[src/rtl/pseudo_spi_rx_pkg.sv]
// rtl/pseudo_spi_rx_pkg.sv - shared parameters and state encoding for the pseudo-SPI receiver
package pseudo_spi_rx_pkg;

    localparam int DATA_W_DEF   = 8;
    localparam int ADDR_W_DEF   = 9;
    localparam int LEN_W_DEF    = 8;
    localparam int SLOT_CYC_DEF = 5;

    typedef enum logic [2:0] {
        ST_IDLE  = 3'd0,
        ST_SETUP = 3'd1,
        ST_SHIFT = 3'd2,
        ST_WRITE = 3'd3,
        ST_DONE  = 3'd4
    } rx_state_t;

endpackage

[src/rtl/pseudo_spi_rx_if.sv]
// rtl/pseudo_spi_rx_if.sv - SRAM write port driven by the pseudo-SPI receiver
interface pseudo_spi_rx_if
    import pseudo_spi_rx_pkg::*;
#(
    parameter int ADDR_W = ADDR_W_DEF,
    parameter int DATA_W = DATA_W_DEF
);

    logic [ADDR_W-1:0] A;
    logic [DATA_W-1:0] PO;
    logic              CEN;
    logic              D_WE;

    modport master (output A, output PO, output CEN, output D_WE);
    modport slave  (input  A, input  PO, input  CEN, input  D_WE);

endinterface

[src/rtl/pseudo_spi_rx_phase_gen.sv]
// rtl/pseudo_spi_rx_phase_gen.sv - slot phase counter with SCLK1/SCLK2 decode
module pseudo_spi_rx_phase_gen
    import pseudo_spi_rx_pkg::*;
#(
    parameter int SLOT_CYC = SLOT_CYC_DEF
) (
    input  logic clk,
    input  logic rst,
    input  logic en,
    output logic slot_end,
    output logic sclk1,
    output logic sclk2
);

    localparam int PH_W = $clog2(SLOT_CYC);

    logic [PH_W-1:0] ph;

    // Counter parks at the top of the slot while disabled so each slot starts aligned.
    always_ff @(posedge clk) begin
        if (rst || !en || ph == '0) begin
            ph <= PH_W'(SLOT_CYC - 1);
        end else begin
            ph <= ph - PH_W'(1);
        end
    end

    assign slot_end = en && (ph == '0);
    assign sclk1    = en && (ph == PH_W'(3));
    assign sclk2    = en && (ph == PH_W'(1));

endmodule

[src/rtl/pseudo_spi_rx.sv]
// rtl/pseudo_spi_rx.sv - pseudo-SPI receiver: shift clocks, LSB-first capture, SRAM word writes
module pseudo_spi_rx
    import pseudo_spi_rx_pkg::*;
#(
    parameter int DATA_W   = DATA_W_DEF,
    parameter int ADDR_W   = ADDR_W_DEF,
    parameter int LEN_W    = LEN_W_DEF,
    parameter int SLOT_CYC = SLOT_CYC_DEF
) (
    input  logic              CLK,
    input  logic              RST,
    input  logic              BGN,
    input  logic [ADDR_W-1:0] ADDR_BGN,
    input  logic [LEN_W-1:0]  DATA_LEN,
    input  logic              SPI_SI,
    output logic              SCLK1,
    output logic              SCLK2,
    output logic              SEL,
    pseudo_spi_rx_if.master   sram,
    output logic              spi_busy,
    output logic              spi_is_done
);

    localparam int BIT_W = $clog2(DATA_W + 1);
    localparam logic [BIT_W-1:0] LAST_BIT = BIT_W'(DATA_W - 1);

    rx_state_t         state, state_nx;
    logic [ADDR_W-1:0] addr_q;
    logic [LEN_W-1:0]  cnt_q;
    logic [DATA_W-1:0] shreg;
    logic [BIT_W-1:0]  bit_cnt;

    logic abort, phase_en, slot_end, ph_sclk1, ph_sclk2;
    logic sclk1_nx, sclk2_nx, sel_nx, cen_nx, we_nx, busy_nx, done_nx;

    assign abort    = (state != ST_IDLE) && !BGN;
    assign phase_en = !abort && (state == ST_SETUP || state == ST_SHIFT);

    pseudo_spi_rx_phase_gen #(
        .SLOT_CYC (SLOT_CYC)
    ) u_phase (
        .clk      (CLK),
        .rst      (RST),
        .en       (phase_en),
        .slot_end (slot_end),
        .sclk1    (ph_sclk1),
        .sclk2    (ph_sclk2)
    );

    // Outputs are decoded from the current state and registered, so pins lag the state by one cycle.
    always_comb begin
        state_nx = state;
        sclk1_nx = 1'b0;
        sclk2_nx = 1'b0;
        sel_nx   = 1'b0;
        cen_nx   = 1'b1;
        we_nx    = 1'b1;
        busy_nx  = 1'b0;
        done_nx  = 1'b0;
        if (abort) begin
            state_nx = ST_IDLE;
        end else begin
            case (state)
                ST_IDLE: begin
                    if (BGN) begin
                        state_nx = (DATA_LEN == '0) ? ST_DONE : ST_SETUP;
                    end
                end
                ST_SETUP: begin
                    sel_nx  = 1'b1;
                    busy_nx = 1'b1;
                    if (slot_end) begin
                        state_nx = ST_SHIFT;
                    end
                end
                ST_SHIFT: begin
                    sel_nx   = 1'b1;
                    busy_nx  = 1'b1;
                    sclk1_nx = ph_sclk1;
                    sclk2_nx = ph_sclk2;
                    if (slot_end && bit_cnt == LAST_BIT) begin
                        state_nx = ST_WRITE;
                    end
                end
                ST_WRITE: begin
                    sel_nx   = 1'b1;
                    busy_nx  = 1'b1;
                    cen_nx   = 1'b0;
                    we_nx    = 1'b0;
                    state_nx = (cnt_q == LEN_W'(1)) ? ST_DONE : ST_SHIFT;
                end
                ST_DONE: begin
                    done_nx = 1'b1;
                end
                default: begin
                    state_nx = ST_IDLE;
                end
            endcase
        end
    end

    always_ff @(posedge CLK) begin
        if (RST) begin
            state       <= ST_IDLE;
            SCLK1       <= 1'b0;
            SCLK2       <= 1'b0;
            SEL         <= 1'b0;
            sram.A      <= '0;
            sram.PO     <= '0;
            sram.CEN    <= 1'b1;
            sram.D_WE   <= 1'b1;
            spi_busy    <= 1'b0;
            spi_is_done <= 1'b0;
            addr_q      <= '0;
            cnt_q       <= '0;
            shreg       <= '0;
            bit_cnt     <= '0;
        end else begin
            state       <= state_nx;
            SCLK1       <= sclk1_nx;
            SCLK2       <= sclk2_nx;
            SEL         <= sel_nx;
            sram.CEN    <= cen_nx;
            sram.D_WE   <= we_nx;
            spi_busy    <= busy_nx;
            spi_is_done <= done_nx;
            case (state)
                ST_IDLE: begin
                    if (BGN) begin
                        addr_q  <= ADDR_BGN;
                        cnt_q   <= DATA_LEN;
                        shreg   <= '0;
                        bit_cnt <= '0;
                    end
                end
                ST_SHIFT: begin
                    if (slot_end) begin
                        shreg   <= {SPI_SI, shreg[DATA_W-1:1]};
                        bit_cnt <= (bit_cnt == LAST_BIT) ? '0 : bit_cnt + BIT_W'(1);
                    end
                end
                ST_WRITE: begin
                    if (!abort) begin
                        sram.A  <= addr_q;
                        sram.PO <= shreg;
                        addr_q  <= addr_q + ADDR_W'(1);
                        cnt_q   <= cnt_q - LEN_W'(1);
                        shreg   <= '0;
                    end
                end
                default: begin
                end
            endcase
        end
    end

endmodule
[src/flat_wrapper.sv]
// flat-port wrapper written by rule: the top's interface ports become plain ports
module pseudo_spi_rx_flat import pseudo_spi_rx_pkg::*;
#(
    parameter int DATA_W   = DATA_W_DEF,
    parameter int ADDR_W   = ADDR_W_DEF,
    parameter int LEN_W    = LEN_W_DEF,
    parameter int SLOT_CYC = SLOT_CYC_DEF
)
  (CLK, RST, BGN, ADDR_BGN, DATA_LEN, SPI_SI, SCLK1, SCLK2, SEL, spi_busy, spi_is_done, sram_A, sram_PO, sram_CEN, sram_D_WE);
  pseudo_spi_rx_if #(.ADDR_W(ADDR_W), .DATA_W(DATA_W)) sram_i ();
  input  logic CLK;
  input  logic RST;
  input  logic BGN;
  input  logic [ADDR_W-1:0] ADDR_BGN;
  input  logic [LEN_W-1:0] DATA_LEN;
  input  logic SPI_SI;
  output logic SCLK1;
  output logic SCLK2;
  output logic SEL;
  output logic spi_busy;
  output logic spi_is_done;
  output wire logic [$bits(sram_i.A)-1:0] sram_A;
  output wire logic [$bits(sram_i.PO)-1:0] sram_PO;
  output wire logic [$bits(sram_i.CEN)-1:0] sram_CEN;
  output wire logic [$bits(sram_i.D_WE)-1:0] sram_D_WE;
  assign sram_A = sram_i.A;
  assign sram_PO = sram_i.PO;
  assign sram_CEN = sram_i.CEN;
  assign sram_D_WE = sram_i.D_WE;
  pseudo_spi_rx #(.DATA_W(DATA_W), .ADDR_W(ADDR_W), .LEN_W(LEN_W), .SLOT_CYC(SLOT_CYC)) u_core (.CLK(CLK), .RST(RST), .BGN(BGN), .ADDR_BGN(ADDR_BGN), .DATA_LEN(DATA_LEN), .SPI_SI(SPI_SI), .SCLK1(SCLK1), .SCLK2(SCLK2), .SEL(SEL), .sram(sram_i), .spi_busy(spi_busy), .spi_is_done(spi_is_done));
endmodule
[config.mk]
export PLATFORM = asap7
export DESIGN_NAME = pseudo_spi_rx_flat
export DESIGN_NICKNAME = d
export VERILOG_FILES = /design/src/rtl/pseudo_spi_rx_pkg.sv /design/src/rtl/pseudo_spi_rx_if.sv /design/src/rtl/pseudo_spi_rx_phase_gen.sv /design/src/rtl/pseudo_spi_rx.sv /design/src/flat_wrapper.sv
export SDC_FILE = /design/constraint.sdc
export NUM_CORES = 1
export LEC_CHECK = 0
export BUFFER_PORTS_ARGS = -buffer_cell BUFx2_ASAP7_75t_R
export CORE_ASPECT_RATIO = 0.7
export CORE_MARGIN = 0.5
export CORE_UTILIZATION = 50
export CORNER = WC
export DETAILED_ROUTE_END_ITERATION = 12
export GPL_ROUTABILITY_DRIVEN = 0
export HOLD_SLACK_MARGIN = 6.0
export PLACE_DENSITY = 0.72
export SYNTH_ARGS = -nofsm -noshare
export SYNTH_HDL_FRONTEND = slang
export SYNTH_SLANG_ARGS = --single-unit
export TNS_END_PERCENT = 5
[constraint.sdc]
# times in ps, capacitances in fF
create_clock -name CLK -period 470 [get_ports CLK]
set_input_delay 94 -clock CLK [delete_from_list [all_inputs] [get_ports CLK]]
set_output_delay 94 -clock CLK [all_outputs]
set_load 5 [all_outputs]
Yosys cells after proc, flatten, opt, wreduce, memory -nomap -nowiden
Index checks and enable logic that the tools add are counted.
W data, S select, Z words.

storage, ports and cells
  memories = 0
  latch bits = 0
  bits in registers = 57
  bits in writable memories = 0
  output and inout bits = 24
  ROM bits = 0
  input bits = 21
  word-level logic and storage cells = 83

cells by class
  $mul = 0
  divide/modulo/power cells = 0
  $add $sub $neg = 4
  magnitude comparators = 0
  bitwise operators = 3
  eq/ne operators = 13
  mux-type cells = 23
  shifts and indexed selects = 0
  reduce and logical (&&, ||, !) cells = 27

operators with widths
  cell                   count
  $mux W8                5
  $pmux W8 S3            1
  $mux W9                2
  $pmux W9 S2            1
  $pmux W8 S2            1
  $mux W3                5
  $pmux W3 S5            1
  $mux W4                3
  $add A9 B1 Y9 const B  1
  $eq A3 B2 Y1 const B   3
  $eq A8 B1 Y1 const B   1
  $logic_not A8 Y1       1
  $pmux W4 S2            1
  $reduce_and A4 Y1      2
  $sub A8 B1 Y8 const B  1
  $eq A3 B1 Y1 const B   2
  $logic_and A1 B1 Y1    6
  $logic_not A3 Y1       2
  $ne A2 B2 Y1 const B   3
  $reduce_and A3 Y1      2
  $reduce_bool A3 Y1     2
  $reduce_or A3 Y1       2
  $add A4 B1 Y4 const B  1
  $eq A4 B3 Y1 const B   1
  10 further kinds       20

Logic depth before layout (Yosys ltp)
Gate-level depths: netlist of run 1.

  depth after elaboration = 8
  mapped depth = 8
  depth with buffers taken out = 5

Modules after synthesis
A second synthesis of run 1 with hierarchy kept.

second synthesis, totals
  cell total of the unflattened synthesis = 366
  area total of the unflattened synthesis = 44.148 um2

by module, submodules not included
  module                   cells an instance  area each (um2)  instances  sequential area each (um2)
  pseudo_spi_rx            348                41.874           1          15.746
  pseudo_spi_rx_phase_gen  18                 2.274            1          0.875

Worst setup path before layout of run 1
OpenSTA, ideal clock, no wires.

  path kind = register to register
  from = register u_core.addr_q[2]
  to = register u_core.addr_q[8]
  buffers on the path = 1
  data required time = 462.1 ps
  data arrival time = 420.5 ps
  setup time = 7.9 ps
  clock period less this slack = 428.5 ps
  slack = 41.5 ps
  cell stages (with the launch flop) = 7
  cell sequence = DFFHQNx1 > OR4x1 > OR4x1 > OR3x1 > OA22x2 > OA211x2 > BUFx6f

on the way
  word-level cells in the longest chain between the ends = 3

RTL lines
  item                    RTL line              RTL
  start, declared         pseudo_spi_rx.sv:28   logic [ADDR_W-1:0] addr_q;
  start signal, assigned  pseudo_spi_rx.sv:146  addr_q <= addr_q + ADDR_W'(1);
  $add A9 B1 Y9           pseudo_spi_rx.sv:146
  $mux W9                 pseudo_spi_rx.sv:143  if (!abort) begin
  $pmux W9 S2             pseudo_spi_rx.sv:127  case (state)

Every way passes these cells. The select of a mux whose other input is x is not followed.
A chain may end at the register's enable or synchronous reset.

Final worst setup path of run 1
  from = register u_core.state[2]
  to = register u_core.shreg[3]

on the way
  word-level cells in the longest chain between the ends = 7
  elaborated cells on any way between the ends = 16
  those cells by class = eq/ne: 6; mux: 1; reduce/logical: 9

RTL lines
  item                                RTL line                       RTL
  start, declared                     pseudo_spi_rx.sv:27            rx_state_t state, state_nx;
  start signal, assigned              pseudo_spi_rx.sv:119           state <= state_nx;
  $reduce_bool A3 Y1                  pseudo_spi_rx.sv:36            assign abort = (state != ST_IDLE) && !BGN;
  $logic_and A1 B1 Y1                 pseudo_spi_rx.sv:36
  $logic_not A1 Y1                    pseudo_spi_rx.sv:37            assign phase_en = !abort && (state == ST_SETUP || state == ST_SHIFT);
  $logic_and A1 B1 Y1                 pseudo_spi_rx.sv:37
  $logic_and A1 B1 Y1                 pseudo_spi_rx_phase_gen.sv:28  assign slot_end = en && (ph == '0);
  $ne A2 B1 Y1 (no source line)       n/a
  $reduce_and A4 Y1 (no source line)  n/a
  end signal, assigned                pseudo_spi_rx.sv:138           shreg <= {SPI_SI, shreg[DATA_W-1:1]};
  end, declared                       pseudo_spi_rx.sv:30            logic [DATA_W-1:0] shreg;

Parallel ways exist; a longest one is shown, timed or not.

==> impl_metrics.toml, run 1 <==
[routing]
wirelength_um = 792
wl_m4_um = 80
dr.pass1.iters = 3
drtIter0Drc = 75
dr_total_vias = 3143
postRouteAntennaNets = 0
wl_per_cell_um = 1.78
wl_m2_um = 333
drc = 0
avgViaCountPerCell = 7.08
route.m3.wl_um = 355

[grt]
grt_overflow = 0
grt_pass1_wl_um = 1250
grt_pass1_vias = 2781
grt_max_degree = 32
track_usage_pct = 9.33

[setup_path]
crit_slowest_cell = "DFFHQNx1"
critical_path_arrival_ps = 487
cp_top_family = "simple AND/OR/NAND/NOR gates"
startpoint_type = "register"
endpoint_kind = "register"
path_cells = "AND2x2 -> OAI21x1 -> OR3x1 -> AOI21x1"
path_max_fanout = 16
slowest_delay_ps = 122
critPathBufInv = 0
worst-setup-path-type = "register to register"
worstPathRequired_ps = 533

[timing]
fmax_ghz = 2.36
finalSetupViolCount = 0
fin_crit_sh_pct = 90.2
fin_crit_ps = 424
worst_clock_skew_ps = 4.74
relSlewSlack_pct = 35.7
worst_slew_pin_slew_ps = 206
hold_viol = 0
drv_slew = 0
rsz0062_at_grt = "no"
tns_ps = 0

[layout]
layout.nets = 404
diodes = 0
area_growth_pct = 9.45
layout-drive-gt1-share_pct = 35.3
final_util_pct = 56.8

[power]
leakagePower_nw = 595
p_per_area_mw_per_mm2 = 7620
p_int_uw = 242
ir_drop_mv = 3.85
p_switching_uw = 121
clockPowerShare_pct = 24.6
switching_share_pct = 33.3
p_seq_share_pct = 42.5
combPwrFrac_pct = 32.8

[yosys]
synthArstFlopShare_pct = 0
synth_compound_area_share_pct = 27.9
synth_most_common_cell = "DFFHQNx1"
synth_warnings = 1
yosys.area.top_type = "DFFHQNx1"
synth_area_per_cell_um2 = 0.121
synth_top_area_share_pct = 38.1
synth-adder-area-share_pct = 0
syn_nets = 381
synth-xor-area-share_pct = 1.10
synth_seq_area_share_pct = 38.1
synth_ff_type = "DFFHQNx1"
synth_area_leaders = "DFFHQNx1, OA211x2, BUFx2"
yosys-top-cells-count = "DFFHQNx1, INVx1, BUFx2"
ys_types = 30
synth.ff_latch_count = 57
yosys.area_share.simple_pct = 19.7
synth_comb_area_leader = "compound AO/OA/AOI/OAI gates"
syn-instance-count = 360
syn_area_um2 = 43.7

[die]
io_pins = 45
die_h_um = 8.82
core_um2 = 84.1
dieArea_um2 = 107
initial_utilization_pct = 51.9
rows = 28
die_x_um = 12.2

[clocking]
cts.clk_slew.worst_paths_ps = 30
clock-sinks = 57
cts_made_buffers = 9
cts_htree_levels = 3
ctsResizeCount = 0
holdBufCountCts = 0
worstSkewPairLatency_ps = 89
postCtsSetupBuffers = 0
clockBufferDepth = 2
cts_tree = "built"
root_buffer = "BUFx4"

[outcome]
outcome = "complete, no violations"

[min_path]
worstHoldPathType = "input pin to register"

[flow_run]
cap_violations = 0

[placed_design]
port_buffers = 44
hpwl_um = 561
==> per-layer routing <==
metal / GRT usage, % / vias up / share of wire (%)
M5: 2.93 / 0 / 2.8
M4: 3.67 / 36 / 10
M7: 0 / - / 0
M6: 0 / 0 / 0
M2: 22.8 / 1652 / 42
M1: - / 1258 / -
M3: 16.4 / 197 / 45
==> path summary, 6_finish.rpt <==
kind                        start                   end  slack (ps)  cells after the start
max reg2reg       u_core.state[2]       u_core.shreg[3]          46                      4
min reg2reg  u_core.u_phase.ph[2]  u_core.u_phase.ph[2]          87                      1
max               u_core.state[2]       u_core.shreg[3]          46                      4
min                   ADDR_BGN[4]      u_core.addr_q[4]          43                      2
==> worst register-to-register path, stage delays in order, from the launching register on <==
cell	delay, ps
DFFHQNx1	122
AND2x2	87
OAI21x1	100
OR3x1	70
AOI21x1	20
==> cell families (layout without fill, tap and decap cells) <==
kind of cell | after synthesis | count (layout)
AND/OR/NAND/NOR | 93 | 93
flip-flops | 57 | 57
buffers and inverters | 98 | 126
AO/OA/AOI/OAI | 109 | 109
XOR/XNOR | 3 | 3
==> sequential cells by signal, summed over array words and instances, names as in the netlist <==
register            count
u_core.sram.A           9
u_core.shreg            8
u_core.sram.CEN         1
u_core.SCLK2            1
u_core.bit_cnt          4
u_core.addr_q           9
u_core.SEL              1
u_core.sram.PO          8
u_core.u_phase.ph       3
u_core.spi_is_done      1
u_core.cnt_q            8
u_core.state            3
u_core.SCLK1            1
==> cell type report <==
cell class	instances	area, um2
inverter	51	2.23
fill	436	36.3
clock inverter	1	0.0729
multi-input combinational	205	21.3
tap	56	1.63
timing repair buffer	59	4.30
clock buffer	15	1.66
sequential	57	16.6
==> placed cells by master, fill, tap and decap left out, types with 11 or more instances in the layout <==
master    netlist  layout
NOR2x1         11      11
AND3x1         13      13
DFFHQNx1       57      57
BUFx2          43      62
NAND2x1        26      26
AOI21x1        14      14
OA211x2        28      28
INVx1          51      51
AO21x1         31      31
OA21x2         15      15
OR3x1          14      14
==> power by group through the flow <==
stage,registers [mW],logic [mW],clock network (mW)
floorplan,0.156,0.111,0
global placement,0.159,0.118,0
detailed placement,0.159,0.119,0
CTS,0.155,0.119,0.0902
global route,0.156,0.125,0.0940
finish,0.155,0.120,0.0898
==> per-stage QoR <==
stage	cells	instance area (um2)	hold WS (ps)	power, mW	setup slack (ps)
after floorplan	360	43.7	81.4	0.267	41.5
after global placement	428	46.1	84.2	0.277	49.2
after detailed placement	428	46.1	87.5	0.278	43.2
after CTS	444	47.8	40.3	0.364	49.7
after global routing	444	47.8	36.8	0.375	33.2
final	444	47.8	42.6	0.364	46.1
No activity file was read; power rests on OpenSTA's default activity.
==> run 2: changes to the inputs <==
Clock period 470 ps to 510 ps, I/O delays scaled along.
==> run 2 against run 1 <==
Compared with the run above: die area unchanged; first-iteration DRC count decreased by 17%; cell area decreased by 0.88%; combinational power decreased by 12%; sequential share of layout area increased by 0.31 points; routed wire length decreased by 1.6%; highest routed layer unchanged; largest power group unchanged; global-route usage increased by 0.086 points; flip-flop and latch count unchanged; non-clock buffer count decreased by 6; critical path depth increased by 1.
==> impl_metrics.toml, run 2 (synthesis results as in run 1) <==
[clocking]
root_buffer = "BUFx4"
ctsResizeCount = 0
holdBufCountCts = 0
clock-sinks = 57
postCtsSetupBuffers = 0
clockBufferDepth = 2
cts_tree = "built"
cts_htree_levels = 3
worstSkewPairLatency_ps = 89
cts_made_buffers = 9
cts.clk_slew.worst_paths_ps = 30

[timing]
fin_crit_ps = 471
rsz0062_at_grt = "no"
fin_crit_sh_pct = 92.4
fmax_ghz = 2.12
drv_slew = 0
tns_ps = 0
finalSetupViolCount = 0
relSlewSlack_pct = 34.2
worst_slew_pin_slew_ps = 211
hold_viol = 0
worst_clock_skew_ps = 5.50
hold_slack_ps = 49.4

[routing]
dr_total_vias = 3088
wirelength_um = 779
wl_m4_um = 74
avgViaCountPerCell = 7.05
wl_per_cell_um = 1.78
dr.pass1.iters = 2
drc = 0
drtIter0Drc = 62
postRouteAntennaNets = 0
route.m3.wl_um = 344
wl_m2_um = 336

[die]
die_x_um = 12.2
core_um2 = 84.1
io_pins = 45
die_h_um = 8.82
dieArea_um2 = 107
initial_utilization_pct = 51.9
rows = 28

[power]
p_per_area_mw_per_mm2 = 7030
leakagePower_nw = 588
ir_drop_mv = 3.16

[placed_design]
hpwl_um = 537
port_buffers = 44

[setup_path]
reg2reg_slack_ps = 39
worst-setup-path-type = "register to register"
worstReg2RegStart = "u_core.state[0]"
critical_path_arrival_ps = 535
reg2regPathDepth = 5
endpoint_kind = "register"
path_max_fanout = 16
worstPathRequired_ps = 574
startpoint_type = "register"
r2r_end = "u_core.shreg[1]"

[min_path]
hold_end = "u_core.addr_q[4]"
worstHoldPathType = "input pin to register"
worstHoldStart = "ADDR_BGN[4]"
min_path_cells = 2

[layout]
reg_top3 = "u_core.addr_q (9), u_core.sram.A (9)"
layout-drive-gt1-share_pct = 34.3
final_cell_mix = "DFFHQNx1, BUFx2, INVx1"
layout_commonest_cell = "DFFHQNx1"
area_growth_pct = 8.48
layout.nets = 398
diodes = 0

[grt]
grt_overflow = 0
track_usage_pct = 9.42
grt_max_degree = 32
grt_pass1_wl_um = 1270
grt_pass1_vias = 2828

[flow_run]
cap_violations = 0

[outcome]
outcome = "complete, no violations"
run 2: where the power goes:
part           internal, mW  switching [mW]  total (mW)
logic                0.0480          0.0580       0.106
registers             0.128          0.0153       0.144
clock network        0.0453          0.0372      0.0826
run 2: layout make-up:
type	count	area [um2]
Inverter	51	2.23
Fill cell	454	36.7
Clock buffer	15	1.66
Multi-Input combinational cell	205	21.3
Timing Repair Buffer	53	3.88
Clock inverter	1	0.0729
Tap cell	56	1.63
Sequential cell	57	16.6
run 2: critical path, cell delays in order, from the launching register on:
cell and delay [ps]:
DFFHQNx1 125, NOR2x1 61, BUFx2 74, OAI21x1 117, NAND2x1 39, AOI21x1 22
run 2: layer usage:
metal / global-route usage [%] / share of wire, %
M3: 16.3 / 44
M7: 0 / 0
M6: 0 / 0
M4: 4.12 / 9.5
M5: 3.17 / 3.0
M2: 22.8 / 43
run 2: per-stage QoR:
step / setup WS (ps) / total power [mW] / instance area [um2] / util (%) / std cells
detailed placement: 51.9 / 0.253 / 45.6 / 54.3 / 422
global route: 28.6 / 0.343 / 47.4 / 56.3 / 438
finish: 38.8 / 0.333 / 47.4 / 56.3 / 438
floorplan: 81.5 / 0.246 / 43.7 / - / 360
CTS: 46.4 / 0.333 / 47.4 / 56.3 / 438
global placement: 65.6 / 0.253 / 45.6 / 54.3 / 422
run 2: worst max-delay path by stage:
stage	from	endpoint	slack (ps)
5_1_grt	u_core.state[0]	u_core.shreg[5]	29
2_1_floorplan	u_core.addr_q[2]	u_core.addr_q[8]	82
6_report	u_core.state[0]	u_core.shreg[1]	39
3_3_place_gp	u_core.state[0]	u_core.shreg[3]	66
3_5_place_dp	u_core.state[0]	u_core.shreg[1]	52
4_1_cts	u_core.state[0]	u_core.shreg[1]	46
